File: src/rtl/serial_adder_4u_seq.sv
// Purpose : unsigned WIDTH-bit adder that works through the operands 4 bits per cycle, LSB slice first.
// Latency : WIDTH/4 BUSY cycles after the accepting edge, then the result sits in DONE (out_valid).
// Backpr. : the result is held in DONE until out_ready; a new pair can be accepted in that same cycle.
// Ports   : clk, rst (sync, active-high); in_valid/in_ready + a/b operand handshake;
//           out_valid/out_ready + sum/cout result handshake ({cout,sum} = a+b).
module serial_adder_4u_seq #(
  parameter int WIDTH = 16
) (
  input  logic             clk,
  input  logic             rst,
  input  logic             in_valid,
  output logic             in_ready,
  input  logic [WIDTH-1:0] a,
  input  logic [WIDTH-1:0] b,
  output logic             out_valid,
  input  logic             out_ready,
  output logic [WIDTH-1:0] sum,
  output logic             cout
);

  localparam int NS = WIDTH / 4;
  localparam int KW = (NS > 1) ? $clog2(NS) : 1;
  localparam logic [KW-1:0] K_LAST = KW'(NS - 1);

  typedef enum logic [1:0] {
    IDLE = 2'd0,
    BUSY = 2'd1,
    DONE = 2'd2
  } state_t;

  state_t           r_state;
  state_t           w_state_nxt;
  logic [WIDTH-1:0] r_a;
  logic [WIDTH-1:0] r_b;
  logic [WIDTH-1:0] r_sum;
  logic             r_cout;
  logic             r_out_valid;
  logic             r_carry;
  logic [KW-1:0]    r_k;

  logic             w_in_ready;
  logic             w_accept;
  logic             w_last;
  logic [KW+1:0]    w_base;
  logic [3:0]       w_op_a;
  logic [3:0]       w_op_b;
  logic [3:0]       w_g;
  logic [3:0]       w_p;
  logic [3:0]       w_c;
  logic [3:0]       w_slice;
  logic             w_g10, w_p10, w_g32, w_p32, w_g30, w_p30;
  logic             w_c4;

  assign w_last = (r_k == K_LAST);

  // 4-bit Brent-Kung slice: pair-wise group generate/propagate, then the
  // 4-bit group; c3 is filled in from c2 on the way back down the tree.
  always_comb begin
    w_base  = {r_k, 2'b00};
    w_op_a  = r_a[w_base +: 4];
    w_op_b  = r_b[w_base +: 4];
    w_g     = w_op_a & w_op_b;
    w_p     = w_op_a ^ w_op_b;
    w_g10   = w_g[1] | (w_p[1] & w_g[0]);
    w_p10   = w_p[1] & w_p[0];
    w_g32   = w_g[3] | (w_p[3] & w_g[2]);
    w_p32   = w_p[3] & w_p[2];
    w_g30   = w_g32 | (w_p32 & w_g10);
    w_p30   = w_p32 & w_p10;
    w_c[0]  = r_carry;
    w_c[1]  = w_g[0] | (w_p[0] & r_carry);
    w_c[2]  = w_g10 | (w_p10 & r_carry);
    w_c[3]  = w_g[2] | (w_p[2] & w_c[2]);
    w_c4    = w_g30 | (w_p30 & r_carry);
    w_slice = w_p ^ w_c;
  end

  always_ff @(posedge clk) begin
    if (rst) begin
      r_state <= IDLE;
    end else begin
      r_state <= w_state_nxt;
    end
  end

  always_comb begin
    w_state_nxt = r_state;
    w_in_ready  = 1'b0;
    case (r_state)
      IDLE: begin
        w_in_ready = 1'b1;
        if (in_valid) w_state_nxt = BUSY;
      end
      BUSY: begin
        if (w_last) w_state_nxt = DONE;
      end
      DONE: begin
        // Consuming the result frees the block in the same cycle, so a new
        // pair can go straight into BUSY without an IDLE bubble.
        if (out_ready) begin
          w_in_ready  = 1'b1;
          w_state_nxt = in_valid ? BUSY : IDLE;
        end
      end
      default: w_state_nxt = IDLE;
    endcase
    // Nothing may be accepted on an edge that is going to reset the block.
    if (rst) w_in_ready = 1'b0;
  end

  assign w_accept = in_valid & w_in_ready;

  always_ff @(posedge clk) begin
    if (rst) begin
      r_a         <= '0;
      r_b         <= '0;
      r_sum       <= '0;
      r_cout      <= 1'b0;
      r_out_valid <= 1'b0;
      r_carry     <= 1'b0;
      r_k         <= '0;
    end else if (w_accept) begin
      r_a         <= a;
      r_b         <= b;
      r_carry     <= 1'b0;
      r_k         <= '0;
      r_out_valid <= 1'b0;
    end else if (r_state == BUSY) begin
      r_sum[w_base +: 4] <= w_slice;
      r_carry            <= w_c4;
      r_k                <= r_k + KW'(1);
      if (w_last) begin
        r_cout      <= w_c4;
        r_out_valid <= 1'b1;
      end
    end else if ((r_state == DONE) && out_ready) begin
      r_out_valid <= 1'b0;
    end
  end

  assign in_ready  = w_in_ready;
  assign out_valid = r_out_valid;
  assign sum       = r_sum;
  assign cout      = r_cout;

endmodule

File: config.mk
export PLATFORM = ihp-sg13g2
export DESIGN_NAME = serial_adder_4u_seq
export DESIGN_NICKNAME = d
export VERILOG_FILES = /design/src/rtl/serial_adder_4u_seq.sv
export SDC_FILE = /design/constraint.sdc
export NUM_CORES = 1
export LEC_CHECK = 0
export ABC_AREA = 1
export BUFFER_PORTS_ARGS = -buffer_cell sg13g2_buf_2
export CORE_ASPECT_RATIO = 0.9
export CORE_UTILIZATION = 50
export CTS_CLUSTER_DIAMETER = 50
export DETAILED_ROUTE_END_ITERATION = 12
export PLACE_DENSITY = 0.82
export SETUP_SLACK_MARGIN = 0.3
export SLEW_MARGIN = 20
export SYNTH_ARGS = -nofsm -noshare
export SYNTH_HDL_FRONTEND = slang
export SYNTH_SLANG_ARGS = --single-unit
File: constraint.sdc
create_clock -name clk -period 1.3 [get_ports clk]
set_clock_uncertainty 0.1 [all_clocks]
set_input_delay 0.195 -clock clk [delete_from_list [all_inputs] [get_ports clk]]
set_output_delay 0.195 -clock clk [all_outputs]
set_load 0.01 [all_outputs]
# [Word level (Yosys, flattened, before mapping)]
# Cells that the tools add are included.
[classes] eq_ne=6 bitwise_logic=22 add_sub_neg=2 n_shift=4 mux=12 reduce_logical=8
[ops] cell="16-bit by 5-bit indexed part select with 4-bit output" n=2
[ops] cell="16-bit bitwise mux" n=1
[ops] cell="4-bit by 6-bit variable shift with 16-bit output, first input constant" n=1
[ops] cell="4-bit by 6-bit indexed part select with 16-bit output" n=1
[ops] cell="1-bit AND" n=11
[ops] cell="4-bit bitwise XOR" n=2
[ops] cell="1-bit OR" n=7
[ops] cell="1-bit 2-to-1 mux" n=6
[ops] cell="2-bit 2-to-1 mux" n=3
[ops] cell="2-bit inequality test, second input constant" n=3
[ops] cell="4-bit negation with 6-bit output" n=1
[ops] cell="2-bit one-hot mux with 3 select lines" n=1
[ops] cell="3-bit AND reduction" n=2
[ops] cell="4-bit AND" n=1
[ops] cell="2-bit == test, second input constant" n=2
[ops] cell="2-bit AND reduction" n=2
[ops] cell="2-bit by 1-bit adder with 2-bit output, second input constant" n=1
[ops] cell="2-bit by 1-bit == test with 1-bit output, second input constant" n=1
[ops] cell="2-bit zero test" n=1
[ops] cell="1-bit one-hot mux with 2 select lines" n=1
[ops] cell="2-bit nonzero test" n=1
[ops] cell="2-bit OR reduction" n=1
[ops] cell="1-bit logical AND" n=1
[ops] cell="1-bit inverter" n=1
[word_totals] elab_cells=62 input_bits=36 ff_bits=55 out_inout_bits=19

# [Logic depth before layout (Yosys ltp)]
# Gate-level depths: netlist (run 1).
[logic_depth] word_depth=10 mapped_depth=15 depth_no_buf=14

# [Worst setup path before layout (run 1)]
# No wires, ideal clock.
[synth_path] kind="register to register" from="reg r_k[0]" to="reg r_sum[11] (netlist: sum[11])" path_stages_with_launch=13 setup_slack_ps=22 setup_ps=131 t_required_ps=1069 synth_period_minus_slack_ps=1278 arrival_time_ps=1048 path_cell_list="dfrbpq_1 > buf_8 > nor2_2 > nand2_1 > nand2_1 > nor2_2 > xnor2_1 > o21ai_1 > nand2_2 > nand2_1 > nand2_2 > nand2_2 > a21oi_1"
[synth_via] elab_chain_cells=10 word_cells_on_any_way=18 classes_between="add/sub (1); shift (4); mux (1); bitwise (12)"
[synth_rtl] element="from (decl)" line="39" source="logic [KW-1:0] r_k;"
[synth_rtl] element="from (signal assigned)" line="131" source="r_k <= r_k + KW'(1);"
[synth_rtl] element="16-bit by 5-bit indexed part select with 4-bit output, on equally long branches" line="60, 61"
[synth_rtl] element="4-bit bitwise XOR or 4-bit AND (tied branches)" line="63, 62"
[synth_rtl] element="1-bit AND, on equally long branches" line="64, 65"
[synth_rtl] element="1-bit OR or 1-bit AND (tied branches)" line="64, 72"
[synth_rtl] element="1-bit OR" line="72" source="w_c[2] = w_g10 | (w_p10 & r_carry);"
[synth_rtl] element="1-bit AND" line="73" source="w_c[3] = w_g[2] | (w_p[2] & w_c[2]);"
[synth_rtl] element="1-bit OR" line="73"
[synth_rtl] element="4-bit bitwise XOR" line="75" source="w_slice = w_p ^ w_c;"
[synth_rtl] element="4-bit by 6-bit indexed part select with 16-bit output" line="129" source="r_sum[w_base +: 4] <= w_slice;"
[synth_rtl] element="16-bit bitwise mux *" line="129"
[synth_rtl] element="to (signal, indexed assignment)" line="129"
[synth_rtl] element="to (decl)" line="35" source="logic [WIDTH-1:0] r_sum;"
# Mark *: on every way between the ends. The rest lies on a longest branch, timed or not.
# A chain may end at the register's enable or synchronous reset.

# [Worst setup path in the final report (run 1)]
[layout_path] from="reg r_k[1]" to="reg r_sum[11] (netlist: sum[11])"
# Same word-level chain as after synthesis.

==> impl_metrics.env, run 1 <==
export IMPL_startpoint="r_k[1]"
export IMPL_dr_pass1_iters=4
export IMPL_tap_cells=0
export IMPL_vias_per_cell=5.28
export IMPL_relSlewSlack_pct=92.6
export IMPL_cts_root_buf="buf_4"
export IMPL_cp_arrival_ns=1.47
export IMPL_avgSynthCellArea_um2=15.6
export IMPL_routed_wl_mm=10.4
export IMPL_drive_above_1_share_pct=29.9
export IMPL_cts_buffers=9
export IMPL_synth_area_leaders="dfrbpq_1 56%, a21oi_1 10%, o21ai_1 9.6%"
export IMPL_antenna_found_initial=0
export IMPL_setup_viol=18
export IMPL_worstPathRequired_ns=1.31
export IMPL_leakagePower_nw=206
export IMPL_clk_latency_ns=0.24
export IMPL_layout_commonest_cell="buf_2"
export IMPL_drv_slew=0
export IMPL_grtUsageTotal_pct=7.97
export IMPL_final_nets=519
export IMPL_num_antenna_cells=0
export IMPL_cap_violations=0
export IMPL_hold_ws_ns=0.0550
export IMPL_yosys_area_top_type="dfrbpq_1"
export IMPL_use_metal2_pct=22.0
export IMPL_fp_dieArea_um2=17800
export IMPL_fp_coreArea_um2=9360
export IMPL_cts_tree="built"
export IMPL_status="finished with violations"
export IMPL_initial_core_util_pct=51.6
export IMPL_wl_per_cell_um=21.3
export IMPL_yosysTopAreaCellShare_pct=55.8
export IMPL_hold_viol_final=0
export IMPL_netlist_area_um2=4830
export IMPL_grtUsagemetal4_pct=0.137
export IMPL_die_h_um=128
export IMPL_grt_busiest_layer="Metal2"
export IMPL_grt_pass1_vias=2530
export IMPL_drc=0
export IMPL_place_gp_congestion=0.481
export IMPL_fillers=420
export IMPL_dp_hpwl_mm=7.60
export IMPL_end_kind="register"
export IMPL_port_buffers=54
export IMPL_ir_drop_mv=5.74
export IMPL_htreeDepth=3
export IMPL_dpl_worst_slack_ns=-0.121
export IMPL_criticalPathCategory="reg2reg"
export IMPL_first_iter_violations=176
export IMPL_fin_crit_sh_pct=113
export IMPL_yosysUniqueCellTypes=24
export IMPL_yosysWarnings=1
export IMPL_use_metal3_pct=11.4
export IMPL_r2r_start="r_k[1]"
export IMPL_drv_fanout=0
export IMPL_fin_crit_ns=1.46
export IMPL_critical_path_startpoint_type="register"
export IMPL_violations="setup timing"
export IMPL_area_growth_pct=42.0
export IMPL_grt_pass1_wl_mm=15.8
export IMPL_whs_path_depth=3
export IMPL_final_cell_mix="67 x buf_2, 55 x tiehi, 53 x dfrbpq_1"
export IMPL_synthCells=309
export IMPL_clockBufferDepth=2
export IMPL_rsz0062_at_grt="true"
export IMPL_fin_cells=488
export IMPL_pin_count=55
export IMPL_layout_setup_ws_ns=-0.163
export IMPL_fp_dieW_um=139
export IMPL_vias=2579
export IMPL_clock_sinks=55
export IMPL_grt_start_max_net_pins=9
export IMPL_num_rows=24
export IMPL_p_total_mw=3.60
export IMPL_max_freq_ghz=0.684
export IMPL_fin_util_pct=73.3
export IMPL_hold_start="b[5]"
export IMPL_reg2regPathDepth=11
export IMPL_hp_class="in2reg"
export IMPL_ys_seq_elements=55
export IMPL_tightest_slew_ns=0.185
export IMPL_dp_cells=447
export IMPL_crit_fanout=6
export IMPL_synth_seq_area_share_pct=55.8
export IMPL_ant_nets=0
export IMPL_grt_overflow=0
export IMPL_path_clk_slew_ns=0.06
export IMPL_powerDensity_nw_per_um2=525
## critical path: stages, from the launching register on
cell and delay [ns]:
dfrbpq_2 0.23, inv_4 0.04, nor2_2 0.14, nand2_1 0.10
nand2_1 0.06, nor2_2 0.05, xnor2_1 0.13, o21ai_1 0.14
nand2_2 0.09, nand3_1 0.06, nand2_2 0.10, a21oi_1 0.08
## per-stage QoR
stage	TNS [ns]	cell area, µm²
floorplan	0	5300
global placement	-0.426	5980
finish	-1.83	6860
CTS	-1.09	6560
global route	-3.51	6860
detailed placement	-1.18	5980
## metal layers
metal | share of wire (%) | wire [µm] | up-vias
Metal5 | 0 | 0 | -
Metal4 | 4.5 | 464 | 0
Metal3 | 40 | 4190 | 75
Metal2 | 55 | 5720 | 1138
Metal1 | - | - | 1366
## power by group
group / internal, mW / switching [mW]
Sequential: 2.39 / 0.0361
Clock: 0.310 / 0.375
Combinational: 0.232 / 0.254
## registers in the layout (all words and copies together), names as in the netlist
name       flops
r_state        2
r_carry        1
sum           16
r_b           16
cout           1
out_valid      1
r_a           16
r_k            2
## cell type report
cell class                 instances  area, µm²  area share (%)
inverter                          45        265            3.86
timing repair buffer             124       1440            20.9
sequential                        55       2700            39.3
multi-input combinational        193       1880            27.4
clock inverter                     1       5.44          0.0793
clock buffer                      15        174            2.54
tie                               55        399            5.82
## final timing paths
| path | endpoint | slack [ns] |
|---|---|---|
| max | sum[11] | -0.16 |
| max reg2reg | sum[11] | -0.16 |
| min reg2reg | r_a[13] | 0.19 |
| min | r_b[5] | 0.05 |
## cell families after synthesis
kind of cell | synth area share [%]
compound gates | 21.6
simple gates | 12.8
buf+inv | 8.19
flops | 55.8
xor+xnor | 1.50
other cells | 0.150
## synthesized netlist by cell type, drive strengths merged
library cell	count
nor2	17
nand3	9
nor2b	4
nand2	38
nand4	1
nor3	4
xnor2	3
a21oi	55
buf	15
dfrbpq	55
inv	45
a22oi	7
tiehi	1
or2	1
and2	1
xor2	2
o21ai	51
## timing repair
action                                  4_1_cts  5_1_grt
hold buffers                                  1        0
hold endpoints to repair                      2        0
gates cloned                                  0        0
pin swaps                                    17       26
endpoints found under the setup margin       52       56
resized for setup                            40       29
setup buffers                                15        9
Power figures use the tool's default switching activity.
==> run 2: changes to the inputs <==
--- a/config.mk
+++ b/config.mk
@@ -7,11 +7,13 @@
 export LEC_CHECK = 0
 export ABC_AREA = 1
 export BUFFER_PORTS_ARGS = -buffer_cell sg13g2_buf_2
+export CAP_MARGIN = 0
 export CORE_ASPECT_RATIO = 0.9
 export CORE_UTILIZATION = 50
 export CTS_CLUSTER_DIAMETER = 50
 export DETAILED_ROUTE_END_ITERATION = 12
 export PLACE_DENSITY = 0.82
+export REMOVE_ABC_BUFFERS = 1
 export SETUP_SLACK_MARGIN = 0.3
 export SLEW_MARGIN = 20
 export SYNTH_ARGS = -nofsm -noshare
==> impl_metrics.env, run 2 (same netlist as run 1, synthesis figures left out) <==
export IMPL_max_freq_ghz=0.696
export IMPL_vias=2592
export IMPL_cap_violations=0
export IMPL_end_kind="register"
export IMPL_leakagePower_nw=201
export IMPL_fin_crit_ns=1.44
export IMPL_place_area_um2=5960
export IMPL_wl_per_cell_um=22.4
export IMPL_first_iter_violations=183
export IMPL_initial_core_util_pct=51.6
export IMPL_power_frac_comb_pct=14.2
export IMPL_criticalPathCategory="reg2reg"
export IMPL_dp_cells=449
export IMPL_area_growth_pct=45.5
export IMPL_crit_path_cell_trace="buf_2 -> nand2_2 -> inv_4 -> nand2_1 -> nand2_1 -> nor2_2 -> xnor2_1 -> o21ai_1 -> nand2_2 -> nand3_1 -> nand2_2 -> a21oi_1"
export IMPL_layout_commonest_cell="buf_2"
export IMPL_p_int_mw=2.90
export IMPL_clockBufferDepth=2
export IMPL_p_clk_share_pct=17.1
export IMPL_layout_setup_ws_ns=-0.136
export IMPL_max_stage_delay_ns=0.24
export IMPL_path_clk_slew_ns=0.05
export IMPL_num_rows=24
export IMPL_switchingPower_mw=0.646
export IMPL_routed_wl_mm=10.8
export IMPL_crit_fanout=6
export IMPL_final_cell_mix="63 x buf_2, 55 x tiehi, 53 x dfrbpq_1"
export IMPL_ant_nets=0
export IMPL_vias_per_cell=5.37
export IMPL_ff_latch_area_um2=2700
export IMPL_dpl_worst_slack_ns=-0.157
export IMPL_cts_tree="built"
export IMPL_num_antenna_cells=0
export IMPL_status="finished with violations"
export IMPL_htreeDepth=3
export IMPL_fin_cells=483
export IMPL_hold_viol_final=0
export IMPL_port_buffers=54
export IMPL_antenna_found_initial=0
export IMPL_ir_drop_mv=6.21
export IMPL_final_nets=520
export IMPL_relSlewSlack_pct=91.3
export IMPL_cts_buffers=9
export IMPL_dr_wl_metal4_um=677
export IMPL_swShare_pct=18.2
export IMPL_metal3WireLength_mm=4.56
export IMPL_hold_ws_ns=0.0502
export IMPL_wl_metal2_mm=5.61
export IMPL_grt_overflow=0
export IMPL_rsz0062_at_grt="true"
export IMPL_dp_hpwl_mm=7.39
export IMPL_grtUsageTotal_pct=8.41
export IMPL_hp_class="in2reg"
export IMPL_tightest_slew_ns=0.218
export IMPL_die_h_um=128
export IMPL_cp_arrival_ns=1.44
export IMPL_seq_power_share_pct=68.7
export IMPL_powerDensity_nw_per_um2=504
export IMPL_multi_input_area_um2=1930
export IMPL_cpMostUsedCell="nand2_2"
export IMPL_slowest_stage="dfrbpq_2"
export IMPL_fillers=405
export IMPL_cts_root_buf="buf_4"
export IMPL_drv_fanout=0
export IMPL_clock_sinks=55
export IMPL_drc=0
export IMPL_tap_cells=0
export IMPL_drive_above_1_share_pct=31.7
export IMPL_setup_tns_final_ns=-1.62
export IMPL_setup_viol=14
export IMPL_worstPathRequired_ns=1.31
export IMPL_dr_pass1_iters=4
export IMPL_critical_path_startpoint_type="register"
export IMPL_grt_pass1_wl_mm=16.6
export IMPL_grt_pass1_vias=2684
export IMPL_grt_start_max_net_pins=9
export IMPL_clk_latency_ns=0.24
export IMPL_place_gp_congestion=0.504
export IMPL_fp_dieArea_um2=17800
export IMPL_fp_coreArea_um2=9360
export IMPL_pin_count=55
export IMPL_violations="setup timing"
export IMPL_fin_area_um2=7030
export IMPL_drv_slew=0
export IMPL_fp_dieW_um=139
export IMPL_fin_crit_sh_pct=110
-- run 2: changes by cell type in the layout (fill, tap and decap cells not counted), moves of 2 or more --
cell | before | now
a21oi_1 | 42 | 32
a21oi_2 | 13 | 23
buf_1 | 44 | 39
buf_16 | 6 | 10
buf_2 | 67 | 63
inv_2 | 5 | 3
nor2b_1 | 1 | 3
nor2b_2 | 3 | 1
-- run 2: worst paths after layout --
path | from | to | slack (ns) | cells past startpoint
worst max-delay path | r_k[0] | sum[7] | -0.14 | 12
worst min-delay path | b[0] | r_b[0] | 0.05 | 3
worst max register to register | r_k[0] | sum[7] | -0.14 | 12
worst min register to register | r_a[11] | r_a[11] | 0.20 | 2
-- run 2: power groups by stage --
| stage | logic [mW] | clock network, mW | registers (mW) |
|---|---|---|---|
| after floorplan | 0.188 | 0 | 2.45 |
| after global placement | 0.315 | 0 | 2.46 |
| after detailed placement | 0.329 | 0 | 2.46 |
| after CTS | 0.432 | 0.631 | 2.43 |
| after global routing | 0.551 | 0.688 | 2.43 |
| final | 0.504 | 0.606 | 2.43 |
-- run 2: cell type report --
class / count / area share (%)
tie cells: 55 / 5.68
multi-input cells: 193 / 27.5
repair buffers: 125 / 22.7
clock buffers: 9 / 1.86
inverters: 45 / 3.79
clock inverters: 1 / 0.0774
flip-flops and latches: 55 / 38.4
-- run 2: critical path, delay by kind of cell (launching register included) --
family / cells / cell delay [ns]
and+or+nand+nor: 7 / 0.47
DFF: 1 / 0.24
AOI/OAI and AO/OA: 2 / 0.22
buffers and inverters: 2 / 0.15
xor gates and xnor gates: 1 / 0.14
-- run 2: repair_timing --
action,CTS,global route
pin swaps,20,20
setup buffers,13,10
setup endpoints to repair,55,55
resized for setup,63,32
hold buffers,1,0
hold endpoints to repair,2,0
-- run 2: layer usage --
layer   GRT usage (%)  share of wire (%)  vias to the layer above
Metal1              -                  -                     1359
Metal2           22.0                 52                     1139
Metal3           12.6                 42                       94
Metal4          0.575                6.2                        0
Metal5              0                  0                        -
-- run 2: through the flow --
stage / power, mW / utilization [%]
CTS: 3.49 / 71.9
finish: 3.54 / 75.1
floorplan: 2.64 / -
global route: 3.67 / 75.1
global placement: 2.77 / 63.6
detailed placement: 2.79 / 63.6
